[config.mk]
export PLATFORM = ihp-sg13g2
export DESIGN_NAME = redmule_ctx_queue_flat
export DESIGN_NICKNAME = d
export VERILOG_FILES = /design/src/rtl/redmule_pkg.sv /design/src/rtl/redmule_ctx_queue_if.sv /design/src/rtl/redmule_ctx_slot.sv /design/src/rtl/redmule_ctx_queue.sv /design/src/flat_wrapper.sv
export SDC_FILE = /design/constraint.sdc
export NUM_CORES = 2
export LEC_CHECK = 0
export CAP_MARGIN = 20
export CORE_UTILIZATION = 68
export DETAILED_ROUTE_END_ITERATION = 10
export DONT_BUFFER_PORTS = 1
export PLACE_DENSITY = 0.88
export SLEW_MARGIN = 0
export SYNTH_ARGS = -nofsm -noshare
export SYNTH_HDL_FRONTEND = slang
export SYNTH_SLANG_ARGS = --single-unit
[constraint.sdc]
create_clock -name clk_i -period 3.65 [get_ports clk_i]
set_input_delay 0.73 -clock clk_i [delete_from_list [all_inputs] [get_ports clk_i]]
set_output_delay 0.73 -clock clk_i [all_outputs]
set_load 0.01 [all_outputs]
[src/rtl/redmule_pkg.sv]
// Shared RedMulE configuration types: per-slot context lifecycle and the
// default sizing of the multi-context register queue.
package redmule_pkg;

    localparam int unsigned N_CONTEXT    = 2;
    localparam int unsigned REDMULE_REGS = 24;
    localparam int unsigned CTX_ID_W     = (N_CONTEXT > 1) ? $clog2(N_CONTEXT) : 1;

    typedef enum logic [1:0] {
        CTX_FREE   = 2'd0,
        CTX_PROG   = 2'd1,
        CTX_QUEUED = 2'd2,
        CTX_ACTIVE = 2'd3
    } ctx_state_e;

endpackage

[src/rtl/redmule_ctx_queue_if.sv]
// Engine-side job dispatch handshake and completion report of the context queue.
interface redmule_ctx_queue_if #(
    parameter int unsigned ID_W   = 1,
    parameter int unsigned N_REGS = 24
);
    logic                   job_valid;
    logic                   job_ready;
    logic [ID_W-1:0]        job_id;
    logic [N_REGS*32-1:0]   job_regs;
    logic                   done;
    logic                   evt_done;
    logic [ID_W-1:0]        evt_id;

    modport master (
        output job_valid, job_id, job_regs, evt_done, evt_id,
        input  job_ready, done
    );

    modport slave (
        input  job_valid, job_id, job_regs, evt_done, evt_id,
        output job_ready, done
    );
endinterface

[src/rtl/redmule_ctx_slot.sv]
// One context slot: N_REGS x 32-bit registers with byte-lane writes and
// synchronous clear, exposed as a packed vector (reg 0 at the LSBs).
module redmule_ctx_slot #(
    parameter int unsigned N_REGS = 24,
    parameter int unsigned RIDX_W = 5
) (
    input  logic                 clk_i,
    input  logic                 rst_i,
    input  logic                 wr_en_i,
    input  logic [RIDX_W-1:0]    wr_addr_i,
    input  logic [31:0]          wr_data_i,
    input  logic [3:0]           wr_be_i,
    output logic [N_REGS*32-1:0] regs_o
);

    logic [31:0] regs_q [N_REGS];

    always_ff @(posedge clk_i) begin
        if (rst_i) begin
            for (int unsigned r = 0; r < N_REGS; r++) begin
                regs_q[r] <= '0;
            end
        end else if (wr_en_i && (32'(wr_addr_i) < N_REGS)) begin
            for (int unsigned b = 0; b < 4; b++) begin
                if (wr_be_i[b]) begin
                    regs_q[wr_addr_i][8*b +: 8] <= wr_data_i[8*b +: 8];
                end
            end
        end
    end

    for (genvar r = 0; r < N_REGS; r++) begin : g_pack
        assign regs_o[32*r +: 32] = regs_q[r];
    end

endmodule

[src/rtl/redmule_ctx_queue.sv]
// Multi-context job queue: software acquires/programs/triggers slots in ring
// order, the engine consumes them FIFO and frees them on done.
module redmule_ctx_queue
    import redmule_pkg::*;
#(
    parameter int unsigned N_CONTEXT = redmule_pkg::N_CONTEXT,
    parameter int unsigned N_REGS    = REDMULE_REGS,
    parameter int unsigned ID_W      = (N_CONTEXT > 1) ? $clog2(N_CONTEXT) : 1,
    parameter int unsigned RIDX_W    = (N_REGS > 1) ? $clog2(N_REGS) : 1,
    localparam int unsigned CNT_W    = $clog2(N_CONTEXT + 1)
) (
    input  logic                clk_i,
    input  logic                rst_i,
    input  logic                acquire_i,
    output logic                acquire_gnt_o,
    output logic [ID_W-1:0]     acquire_id_o,
    input  logic                wr_en_i,
    input  logic [RIDX_W-1:0]   wr_addr_i,
    input  logic [31:0]         wr_data_i,
    input  logic [3:0]          wr_be_i,
    input  logic [RIDX_W-1:0]   rd_addr_i,
    output logic [31:0]         rd_data_o,
    input  logic                trigger_i,
    output logic                trigger_err_o,
    redmule_ctx_queue_if.master job,
    output logic                busy_o,
    output logic [CNT_W-1:0]    free_cnt_o
);

    ctx_state_e           state_q [N_CONTEXT];
    ctx_state_e           state_d [N_CONTEXT];
    logic [ID_W-1:0]      sw_ptr_q, sw_ptr_d, hw_ptr_q, hw_ptr_d;
    logic [CNT_W-1:0]     free_cnt_q, free_cnt_d;
    logic                 gnt_q, gnt_d, err_q, err_d, evt_q, evt_d;
    logic [ID_W-1:0]      gnt_id_q, gnt_id_d, evt_id_q, evt_id_d;
    logic [31:0]          rd_data_q, rd_data_d;
    logic                 free_dec, free_inc;
    logic                 prog_valid, head_queued, head_active;
    logic [N_REGS*32-1:0] slot_regs [N_CONTEXT];

    function automatic logic [ID_W-1:0] ptr_inc(input logic [ID_W-1:0] p);
        return (p == ID_W'(N_CONTEXT - 1)) ? '0 : p + ID_W'(1);
    endfunction

    // Slots are allocated and retired in ring order, so the PROG slot (if any)
    // is always at sw_ptr and the ACTIVE/next-queued slot is always at hw_ptr.
    assign prog_valid  = (state_q[sw_ptr_q] == CTX_PROG);
    assign head_queued = (state_q[hw_ptr_q] == CTX_QUEUED);
    assign head_active = (state_q[hw_ptr_q] == CTX_ACTIVE);

    for (genvar k = 0; k < N_CONTEXT; k++) begin : g_slot
        redmule_ctx_slot #(
            .N_REGS (N_REGS),
            .RIDX_W (RIDX_W)
        ) u_slot (
            .clk_i     (clk_i),
            .rst_i     (rst_i),
            .wr_en_i   (wr_en_i && prog_valid && (sw_ptr_q == ID_W'(k))),
            .wr_addr_i (wr_addr_i),
            .wr_data_i (wr_data_i),
            .wr_be_i   (wr_be_i),
            .regs_o    (slot_regs[k])
        );
    end

    always_ff @(posedge clk_i) begin
        if (rst_i) begin
            for (int unsigned i = 0; i < N_CONTEXT; i++) begin
                state_q[i] <= CTX_FREE;
            end
            sw_ptr_q   <= '0;
            hw_ptr_q   <= '0;
            free_cnt_q <= CNT_W'(N_CONTEXT);
            gnt_q      <= 1'b0;
            gnt_id_q   <= '0;
            err_q      <= 1'b0;
            evt_q      <= 1'b0;
            evt_id_q   <= '0;
            rd_data_q  <= '0;
        end else begin
            state_q    <= state_d;
            sw_ptr_q   <= sw_ptr_d;
            hw_ptr_q   <= hw_ptr_d;
            free_cnt_q <= free_cnt_d;
            gnt_q      <= gnt_d;
            gnt_id_q   <= gnt_id_d;
            err_q      <= err_d;
            evt_q      <= evt_d;
            evt_id_q   <= evt_id_d;
            rd_data_q  <= rd_data_d;
        end
    end

    always_comb begin
        state_d   = state_q;
        sw_ptr_d  = sw_ptr_q;
        hw_ptr_d  = hw_ptr_q;
        gnt_d     = 1'b0;
        gnt_id_d  = sw_ptr_q;
        err_d     = 1'b0;
        evt_d     = 1'b0;
        evt_id_d  = hw_ptr_q;
        rd_data_d = '0;
        free_dec  = 1'b0;
        free_inc  = 1'b0;

        if (prog_valid && (32'(rd_addr_i) < N_REGS)) begin
            rd_data_d = slot_regs[sw_ptr_q][{rd_addr_i, 5'b0} +: 32];
        end

        if (acquire_i) begin
            if (prog_valid) begin
                gnt_d = 1'b1;
            end else if (state_q[sw_ptr_q] == CTX_FREE) begin
                state_d[sw_ptr_q] = CTX_PROG;
                gnt_d             = 1'b1;
                free_dec          = 1'b1;
            end
        end

        if (trigger_i) begin
            if (prog_valid) begin
                state_d[sw_ptr_q] = CTX_QUEUED;
                sw_ptr_d          = ptr_inc(sw_ptr_q);
            end else begin
                err_d = 1'b1;
            end
        end

        if (head_queued && job.job_ready) begin
            state_d[hw_ptr_q] = CTX_ACTIVE;
        end

        if (job.done && head_active) begin
            state_d[hw_ptr_q] = CTX_FREE;
            hw_ptr_d          = ptr_inc(hw_ptr_q);
            evt_d             = 1'b1;
            free_inc          = 1'b1;
        end

        unique case ({free_dec, free_inc})
            2'b10:   free_cnt_d = free_cnt_q - CNT_W'(1);
            2'b01:   free_cnt_d = free_cnt_q + CNT_W'(1);
            default: free_cnt_d = free_cnt_q;
        endcase
    end

    always_comb begin
        job.job_valid = head_queued;
        job.job_id    = hw_ptr_q;
        job.job_regs  = slot_regs[hw_ptr_q];
        job.evt_done  = evt_q;
        job.evt_id    = evt_id_q;
        acquire_gnt_o = gnt_q;
        acquire_id_o  = gnt_id_q;
        trigger_err_o = err_q;
        rd_data_o     = rd_data_q;
        free_cnt_o    = free_cnt_q;
        busy_o        = (free_cnt_q != CNT_W'(N_CONTEXT));
    end

endmodule

[src/flat_wrapper.sv]
// flat-port wrapper written by rule: the top's interface ports become plain ports
module redmule_ctx_queue_flat import redmule_pkg::*;
#(
    parameter int unsigned N_CONTEXT = redmule_pkg::N_CONTEXT,
    parameter int unsigned N_REGS    = REDMULE_REGS,
    parameter int unsigned ID_W      = (N_CONTEXT > 1) ? $clog2(N_CONTEXT) : 1,
    parameter int unsigned RIDX_W    = (N_REGS > 1) ? $clog2(N_REGS) : 1,
    localparam int unsigned CNT_W    = $clog2(N_CONTEXT + 1)
)
  (clk_i, rst_i, acquire_i, acquire_gnt_o, acquire_id_o, wr_en_i, wr_addr_i, wr_data_i, wr_be_i, rd_addr_i, rd_data_o, trigger_i, trigger_err_o, busy_o, free_cnt_o, job_job_valid, job_job_id, job_job_regs, job_evt_done, job_evt_id, job_job_ready, job_done);
  redmule_ctx_queue_if #(.ID_W(ID_W), .N_REGS(N_REGS)) job_i ();
  input  logic clk_i;
  input  logic rst_i;
  input  logic acquire_i;
  output logic acquire_gnt_o;
  output logic [ID_W-1:0] acquire_id_o;
  input  logic wr_en_i;
  input  logic [RIDX_W-1:0] wr_addr_i;
  input  logic [31:0] wr_data_i;
  input  logic [3:0] wr_be_i;
  input  logic [RIDX_W-1:0] rd_addr_i;
  output logic [31:0] rd_data_o;
  input  logic trigger_i;
  output logic trigger_err_o;
  output logic busy_o;
  output logic [CNT_W-1:0] free_cnt_o;
  output wire logic [$bits(job_i.job_valid)-1:0] job_job_valid;
  output wire logic [$bits(job_i.job_id)-1:0] job_job_id;
  output wire logic [$bits(job_i.job_regs)-1:0] job_job_regs;
  output wire logic [$bits(job_i.evt_done)-1:0] job_evt_done;
  output wire logic [$bits(job_i.evt_id)-1:0] job_evt_id;
  input wire logic [$bits(job_i.job_ready)-1:0] job_job_ready;
  input wire logic [$bits(job_i.done)-1:0] job_done;
  assign job_job_valid = job_i.job_valid;
  assign job_job_id = job_i.job_id;
  assign job_job_regs = job_i.job_regs;
  assign job_evt_done = job_i.evt_done;
  assign job_evt_id = job_i.evt_id;
  assign job_i.job_ready = job_job_ready;
  assign job_i.done = job_done;
  redmule_ctx_queue #(.N_CONTEXT(N_CONTEXT), .N_REGS(N_REGS), .ID_W(ID_W), .RIDX_W(RIDX_W)) u_core (.clk_i(clk_i), .rst_i(rst_i), .acquire_i(acquire_i), .acquire_gnt_o(acquire_gnt_o), .acquire_id_o(acquire_id_o), .wr_en_i(wr_en_i), .wr_addr_i(wr_addr_i), .wr_data_i(wr_data_i), .wr_be_i(wr_be_i), .rd_addr_i(rd_addr_i), .rd_data_o(rd_data_o), .trigger_i(trigger_i), .trigger_err_o(trigger_err_o), .job(job_i), .busy_o(busy_o), .free_cnt_o(free_cnt_o));
endmodule
[ihp-sg13g2_excerpts/config.mk]
# From ihp-sg13g2/config.mk (excerpt)
# The design's config.mk overrides what is set with ?=.
export DONT_USE_CELLS += \
sg13g2_lgcp_1 \
sg13g2_sighold \
sg13g2_slgcp_1 \
sg13g2_dfrbp_2
export CORE_MARGIN ?= 17.5
export PLACE_DENSITY ?= 0.65
export MIN_ROUTING_LAYER    ?= Metal2
export MAX_ROUTING_LAYER    ?= Metal5
[ihp-sg13g2_excerpts/tech.lef]
# From ihp-sg13g2/lef/sg13g2_tech.lef (excerpt)
LAYER Metal2
  TYPE ROUTING ;
  DIRECTION VERTICAL ;
  PITCH 0.48 ;
  WIDTH 0.20 ;
END Metal2
LAYER Metal3
  TYPE ROUTING ;
  DIRECTION HORIZONTAL ;
  PITCH 0.42 ;
  WIDTH 0.20 ;
END Metal3
LAYER Metal4
  TYPE ROUTING ;
  DIRECTION VERTICAL ;
  PITCH 0.48 ;
  WIDTH 0.20 ;
END Metal4
LAYER Metal5
  TYPE ROUTING ;
  DIRECTION HORIZONTAL ;
  PITCH 0.42 ;
  WIDTH 0.20 ;
END Metal5
# From ihp-sg13g2/lef/sg13g2_stdcell.lef (excerpt)
SITE CoreSite
  CLASS CORE ;
  SIZE 0.48 BY 3.78 ;
END CoreSite
[ihp-sg13g2_excerpts/setRC.tcl]
# From ihp-sg13g2/setRC.tcl (excerpt)
# kohm/um and pF/um, for estimates until the routed wires are extracted.
set_layer_rc -layer Metal2 -resistance 2.53519E-03 -capacitance 1.69121E-04
set_layer_rc -layer Metal3 -resistance 1.54329E-03 -capacitance 1.82832E-04
set_layer_rc -layer Metal4 -resistance 6.31424E-04 -capacitance 1.66454E-04
set_layer_rc -layer Metal5 -resistance 6.84051E-04 -capacitance 8.57431E-05
set_wire_rc -signal -resistance 2.07259E-03 -capacitance 1.73072E-04
set_wire_rc -clock -resistance 2.48603E-03 -capacitance 1.44812E-04
[ihp-sg13g2_excerpts/cells.lib]
/* Excerpt of the cell library that the flow read, with its values unchanged. Cells: for some kinds
   of gate, the type with the most instances after synthesis. Some cells of the worst setup path
   after layout are included. Some of that path's arcs have their delay table, with only the index
   points near the path's slews and loads. Of an arc's conditions, only those that set its delay on
   the path are kept. The other tables are samples, cut to their first index points. Everything else
   is left out. */
/* ihp-sg13g2/lib/sg13g2_stdcell_typ_1p20V_25C.lib */
library (sg13g2_stdcell_typ_1p20V_25C) {
  delay_model : table_lookup;
  capacitive_load_unit (1,pf);
  leakage_power_unit : "1pW";
  time_unit : "1ns";
  voltage_unit : "1V";
  nom_temperature : 25;
  nom_voltage : 1.2;
  operating_conditions (sg13g2_stdcell_typ_1p20V_25C) {
    process : 1;
    temperature : 25;
    voltage : 1.2;
  }
  power_lut_template (POWER_7x7ds1) {
    variable_1 : input_transition_time;
    variable_2 : total_output_net_capacitance;
  }
  lu_table_template (TIMING_DELAY_7x7ds1) {
    variable_1 : input_net_transition;
    variable_2 : total_output_net_capacitance;
  }
  power_lut_template (passive_POWER_7x1ds1) {
    variable_1 : input_transition_time;
  }
  cell (sg13g2_buf_1) {
    area : 7.2576;
    cell_leakage_power : 110.317;
    pin (X) {
      direction : "output";
      function : "A";
      timing () {
        related_pin : "A";
        timing_sense : positive_unate;
        timing_type : combinational;
        cell_rise (TIMING_DELAY_7x7ds1) {
          index_1 ("0.0186, 0.0966, 0.174, 0.3294");
          index_2 ("0.039, 0.0648");
          values ( \
            "0.158891, 0.230819", \
            "0.192875, 0.26469", \
            "0.214343, 0.286279", \
            "0.246186, 0.317797" \
          );
        }
      }
    }
    pin (A) {
      direction : "input";
      capacitance : 0.00226339;
      rise_capacitance : 0.00229273;
      fall_capacitance : 0.00223405;
    }
  }
  cell (sg13g2_buf_8) {
    area : 23.5872;
    pin (X) {
      direction : "output";
      function : "A";
      timing () {
        related_pin : "A";
        timing_sense : positive_unate;
        timing_type : combinational;
        cell_rise (TIMING_DELAY_7x7ds1) {
          index_1 ("0.3294, 0.6408, 1.263");
          index_2 ("0.001, 0.1872");
          values ( \
            "0.153844, 0.234287", \
            "0.202884, 0.292883", \
            "0.269509, 0.377137" \
          );
        }
      }
    }
    pin (A) {
      direction : "input";
      capacitance : 0.00856578;
      rise_capacitance : 0.00870885;
      fall_capacitance : 0.00842272;
    }
  }
  cell (sg13g2_dfrbpq_1) {
    area : 48.9888;
    cell_leakage_power : 510.516;
    pin (Q) {
      direction : "output";
      function : "IQ";
      timing () {
        related_pin : "CLK";
        timing_sense : non_unate;
        timing_type : rising_edge;
        cell_rise (TIMING_DELAY_7x7ds1) {
          index_1 ("0.0186, 0.0966");
          index_2 ("0.0648, 0.108, 0.18");
          values ( \
            "0.336742, 0.456284, 0.655461", \
            "0.374646, 0.494267, 0.693571" \
          );
        }
      }
    }
    pin (CLK) {
      direction : "input";
      capacitance : 0.00276968;
      rise_capacitance : 0.00296935;
      fall_capacitance : 0.00253673;
      internal_power () {
        rise_power (passive_POWER_7x1ds1) {
          index_1 ("0.0186, 0.0966, 0.174");
          values ( \
            "0.0110468, 0.0106605, 0.0106869" \
          );
        }
      }
    }
    pin (D) {
      direction : "input";
      capacitance : 0.00141962;
      rise_capacitance : 0.00140953;
      fall_capacitance : 0.00142972;
    }
    pin (RESET_B) {
      direction : "input";
      capacitance : 0.00508666;
      rise_capacitance : 0.00509659;
      fall_capacitance : 0.00507838;
    }
    ff (IQ,IQN) {
      clear : "RESET_B'";
      clocked_on : "CLK";
      next_state : "D";
    }
  }
  cell (sg13g2_mux2_1) {
    area : 18.144;
    cell_leakage_power : 246.339;
    pin (X) {
      direction : "output";
      function : "(!S*A0)+(S*A1)";
      timing () {
        related_pin : "S";
        timing_sense : negative_unate;
        timing_type : combinational;
        when : "(A0 * !A1)";
        cell_fall (TIMING_DELAY_7x7ds1) {
          index_1 ("0.0186, 0.0966, 0.174");
          index_2 ("0.001, 0.0234");
          values ( \
            "0.138607, 0.204684", \
            "0.171992, 0.237997", \
            "0.193266, 0.259153" \
          );
        }
      }
      internal_power () {
        related_pin : "S";
        rise_power (POWER_7x7ds1) {
          index_1 ("0.0186, 0.0966, 0.174");
          index_2 ("0.001, 0.0234");
          values ( \
            "0.00907677, 0.00945737", \
            "0.00898543, 0.00934673", \
            "0.00895423, 0.00924473" \
          );
        }
      }
    }
    pin (A0) {
      direction : "input";
      capacitance : 0.00278055;
      rise_capacitance : 0.00282301;
      fall_capacitance : 0.00273808;
    }
    pin (A1) {
      direction : "input";
      capacitance : 0.00288461;
      rise_capacitance : 0.0029269;
      fall_capacitance : 0.00284232;
    }
    pin (S) {
      direction : "input";
      capacitance : 0.00505031;
      rise_capacitance : 0.00509659;
      fall_capacitance : 0.00500403;
    }
  }
  cell (sg13g2_nand2_1) {
    area : 7.2576;
    cell_leakage_power : 81.2456;
    pin (Y) {
      direction : "output";
      function : "!(A*B)";
    }
    pin (A) {
      direction : "input";
      capacitance : 0.00288593;
      rise_capacitance : 0.00292764;
      fall_capacitance : 0.00284422;
    }
    pin (B) {
      direction : "input";
      capacitance : 0.00297812;
      rise_capacitance : 0.00309603;
      fall_capacitance : 0.0028602;
    }
  }
  cell (sg13g2_nor2b_1) {
    area : 9.072;
    cell_leakage_power : 130.258;
    pin (Y) {
      direction : "output";
      function : "!(A+!B_N)";
    }
    pin (A) {
      direction : "input";
      capacitance : 0.00292348;
      rise_capacitance : 0.00299738;
      fall_capacitance : 0.00284958;
    }
    pin (B_N) {
      direction : "input";
      capacitance : 0.00226593;
      rise_capacitance : 0.00229613;
      fall_capacitance : 0.00223574;
    }
  }
}
# Cells and area after synthesis, for the excerpt's cell types
[synth_cells_by_type]
columns = ["cell", "n", "total_area_um2"]
rows = [
  ["mux2_1", 2368, 42965.0],
  ["dfrbpq_1", 1581, 77451.3],
  ["nor2b_1", 1550, 14061.6],
  ["buf_1", 458, 3324.0],
  ["nand2_1", 131, 950.7],
  ["buf_8", 116, 2736.1],
  ["types not in the excerpt (31)", 1475, 25205.5],
  ["total", 7679, 166694.3],
]

# Worst setup path after layout, arc by arc
# With extracted wires. A load is pins plus wire; the timer also models wire resistance, so a delay can differ from the table's value at that load.
[layout_path_start]
path_type = "register -> output"
launch_clk_at_ns = 0.4403
[layout_path_arcs]
columns = ["cell", "arc", "edge_in_out", "wire_delay_in_ns", "input_transition_ns", "output_load_pF", "arc_delay_ns"]
rows = [
  ["dfrbpq_1", "CLK to Q", "rise to rise", 0.0000, 0.0240, 0.1082, 0.4572],
  ["buf_8", "A to X", "rise to rise", 0.0014, 0.4393, 0.0833, 0.2062],
  ["buf_1", "A to X", "rise to rise", 0.0052, 0.0675, 0.0499, 0.2094],
  ["buf_1", "A to X", "rise to rise", 0.0019, 0.2078, 0.0520, 0.2570],
  ["buf_1", "A to X", "rise to rise", 0.0009, 0.2167, 0.0451, 0.2398],
  ["buf_1", "A to X", "rise to rise", 0.0004, 0.1891, 0.0405, 0.2213],
  ["mux2_1", "S to X", "rise to fall", 0.0005, 0.1706, 0.0216, 0.2526],
]
[layout_capture]
arrival_ns = 2.2948
required_time_ns = 2.9200
setup_slack_ns = 0.6252

==> results.cfg <==
[critical_path]
critPathCaptureType = output port
worstPathArrival_ps = 2290
path_common_cell = buf_1
worst-endpoint-required_ps = 2920
reg2reg_from = u_core.gnt_id_d$_SDFFE_PP0P_
start_kind = flip-flop
critPathLaunch = u_core.job.job_id$_SDFFE_PP0P_
worstPathCellList = buf_8 > buf_1 > buf_1 > buf_1 > buf_1 > mux2_1
crit_path_top_delay_cell = dfrbpq_1
crit_fanout = 8
worstSetupPathType = reg2out
max_stage_delay_ps = 460

[outcome]
outcome = complete, but fails checks
violations = fanout limit

[floorplan]
die-area_um2 = 281000
die_h_um = 530
chipWidth_um = 530
rows = 130
tap_cells = 0
start_util_pct = 68.6
fp.coreArea_um2 = 243000
ios = 863

[sta]
rsz0062_at_grt = no
tns_ps = 0
maxSlewViolCount = 0
slew_headroom_pct = 59.7
setup_viol = 0
worst_pin_slew_ps = 1010
fin_crit_sh_pct = 82.9
finalHoldViolCount = 0
fin_worst_skew_ps = 14.4
drv_fanout = 1
fmax_mhz = 331
post-route-min-period_ps = 3020

[clock_network]
numCtsBuffers = 247
path_clk_slew_ps = 30
cts_resized = 0
cts_buffer_depth = 4
htreeDepth = 5
cts.sinks = 1581
cts_hold_buf = 0
cts_setup_buffers = 0
clk_latency_ps = 450
cts_tree = built
cts-root-buf = buf_16

[final_layout]
syn_to_final_growth_pct = 10.1
final_nets = 9189
layout_commonest_cell = mux2_1
final_cell_mix = mux2_1, dfrbpq_1, tiehi
drive_above_1_share_pct = 4.19
n_antenna_cell = 0

[global_route]
grt_first_pass_wirelength_um = 580000
metal4_usage_pct = 1.06
grt_util_metal2_pct = 41.7
track_usage_pct = 18.5
grt_pass1_vias = 62900
gr-usage-metal3_pct = 31.7
grt_max_degree = 547
grt_overflow_total = 0
busiest_layer = Metal2
antenna_found_initial = 3

[synthesis]
syn_inst = 7679
yosysSeqAreaShare_pct = 46.5
synth-seq-cells = 1581
syn_area_um2 = 167000
synth_area_per_cell_um2 = 21.7
ys_types = 37
synthFlopType = dfrbpq_1
ys_warn_count = 1

[placed_design]
port_buffers = 0
gp_congestion = 0.568
dpl.hpwl_um = 308000

[drt]
metal3_length_um = 198000
wl_per_cell_um = 45.7
drtAntennaViolNets = 0
wirelength_um = 418000
drc_errors = 0
wl_metal2_um = 195000
num_vias = 63000
wl_metal4_um = 22500
drt_iter0_drc = 5071
via_per_inst = 6.89
first_pass_iters = 5

[job]
cap_violations = 0

[min_path]
hold_class = in2reg
min-delay-start = trigger_i

[power_and_ir_drop]
power.leakage_nw = 5000
finalPower_mw = 40.6
power_density_nw_per_um2 = 221
vdd_drop_max_uv = 5790
-- worst max-delay path: cells and delay by family (launching register included) --
family | cells | cell delay [ps]
buffers and inverters | 5 | 1140
DFF | 1 | 460
muxes | 1 | 250
-- cell families (layout without fill, tap and decap cells) --
family | count (synthesis) | after routing | share of synthesized area [%]
AND/OR/NAND/NOR | 2220 | 2220 | 12.0
buffers and inverters | 915 | 797 | 6.10
AO/OA/AOI/OAI | 233 | 233 | 1.41
other | 1 | 1581 | 0.00435
multiplexers | 2727 | 2727 | 34.0
XOR/XNOR | 2 | 2 | 0.0174
flip-flops | 1581 | 1581 | 46.5
-- flip-flops by register name, summed over array words and instances (netlist names) --
name	cells
u_core.job.evt_done	1
u_core.job.evt_id	1
u_core.trigger_err_o	1
u_core.gnt_id_d	1
u_core.acquire_id_o	1
u_core.job.job_id	1
u_core.state_q	4
u_core.acquire_gnt_o	1
u_core.rd_data_o	32
u_core.free_cnt_o	2
u_core.g_slot.u_slot.regs_q	1536
-- final cells by class --
type / instances / area [um^2]
tie cells: 1581 / 11500
flip-flops and latches: 1581 / 77500
clock buffers: 254 / 11500
fillers: 9079 / 59400
inverters: 18 / 109
multi-input cells: 5182 / 79100
repair buffers: 525 / 3940
-- synth_stat cells (53+ instances only) --
master	number	share of area [%]
dfrbpq_1	1581	46
nor3_1	55	0.30
a21oi_1	53	0.29
buf_8	116	1.6
nor2_2	78	0.51
mux4_1	359	8.2
nor2b_1	1550	8.4
o21ai_1	100	0.54
nand2b_1	106	0.58
buf_1	458	2.0
nand3_1	59	0.32
buf_4	183	1.6
mux2_1	2368	26
nor2_1	133	0.58
nand2_1	131	0.57
buf_2	138	0.75
-- per-stage QoR --
| stage | instances | instance area [um^2] | util, % | hold slack [ps] | setup WS, ps |
|---|---|---|---|---|---|
| 2_1_floorplan | 9259 | 178000 | - | 351 | 1730 |
| 3_3_place_gp | 8887 | 172000 | 70.8 | 344 | 547 |
| 3_5_place_dp | 8887 | 172000 | 70.8 | 370 | 514 |
| 4_1_cts | 9141 | 184000 | 75.5 | 277 | 539 |
| 5_1_grt | 9141 | 184000 | 75.5 | 272 | 427 |
| 6_report | 9141 | 184000 | 75.5 | 386 | 625 |
-- report_power, final --
group          internal, mW  total (mW)  switching (mW)
Sequential             23.5        23.5          0.0291
Combinational         0.791        1.55           0.762
Clock                  10.1        15.5            5.40
Total                  34.4        40.6            6.19
-- metal layers --
layer   vias to the layer above  part of all wire, %
Metal2                    30700                   47
Metal3                     2582                   48
Metal4                       65                  5.4
Metal1                    29600                    -
Metal5                        -                 0.36
-- path summary, 6_finish.rpt --
check	to	slack, ps	depth (start not counted)
hold / removal	u_core.trigger_err_o$_SDFF_PP0_	390	1
setup reg to reg	u_core.rd_data_o[17]$_SDFF_PP0_	740	10
setup / recovery	job_job_regs[335]	630	6
hold reg to reg	u_core.state_q[1]$_SDFF_PP0_	390	2
No activity file was read; power rests on OpenSTA's default activity.
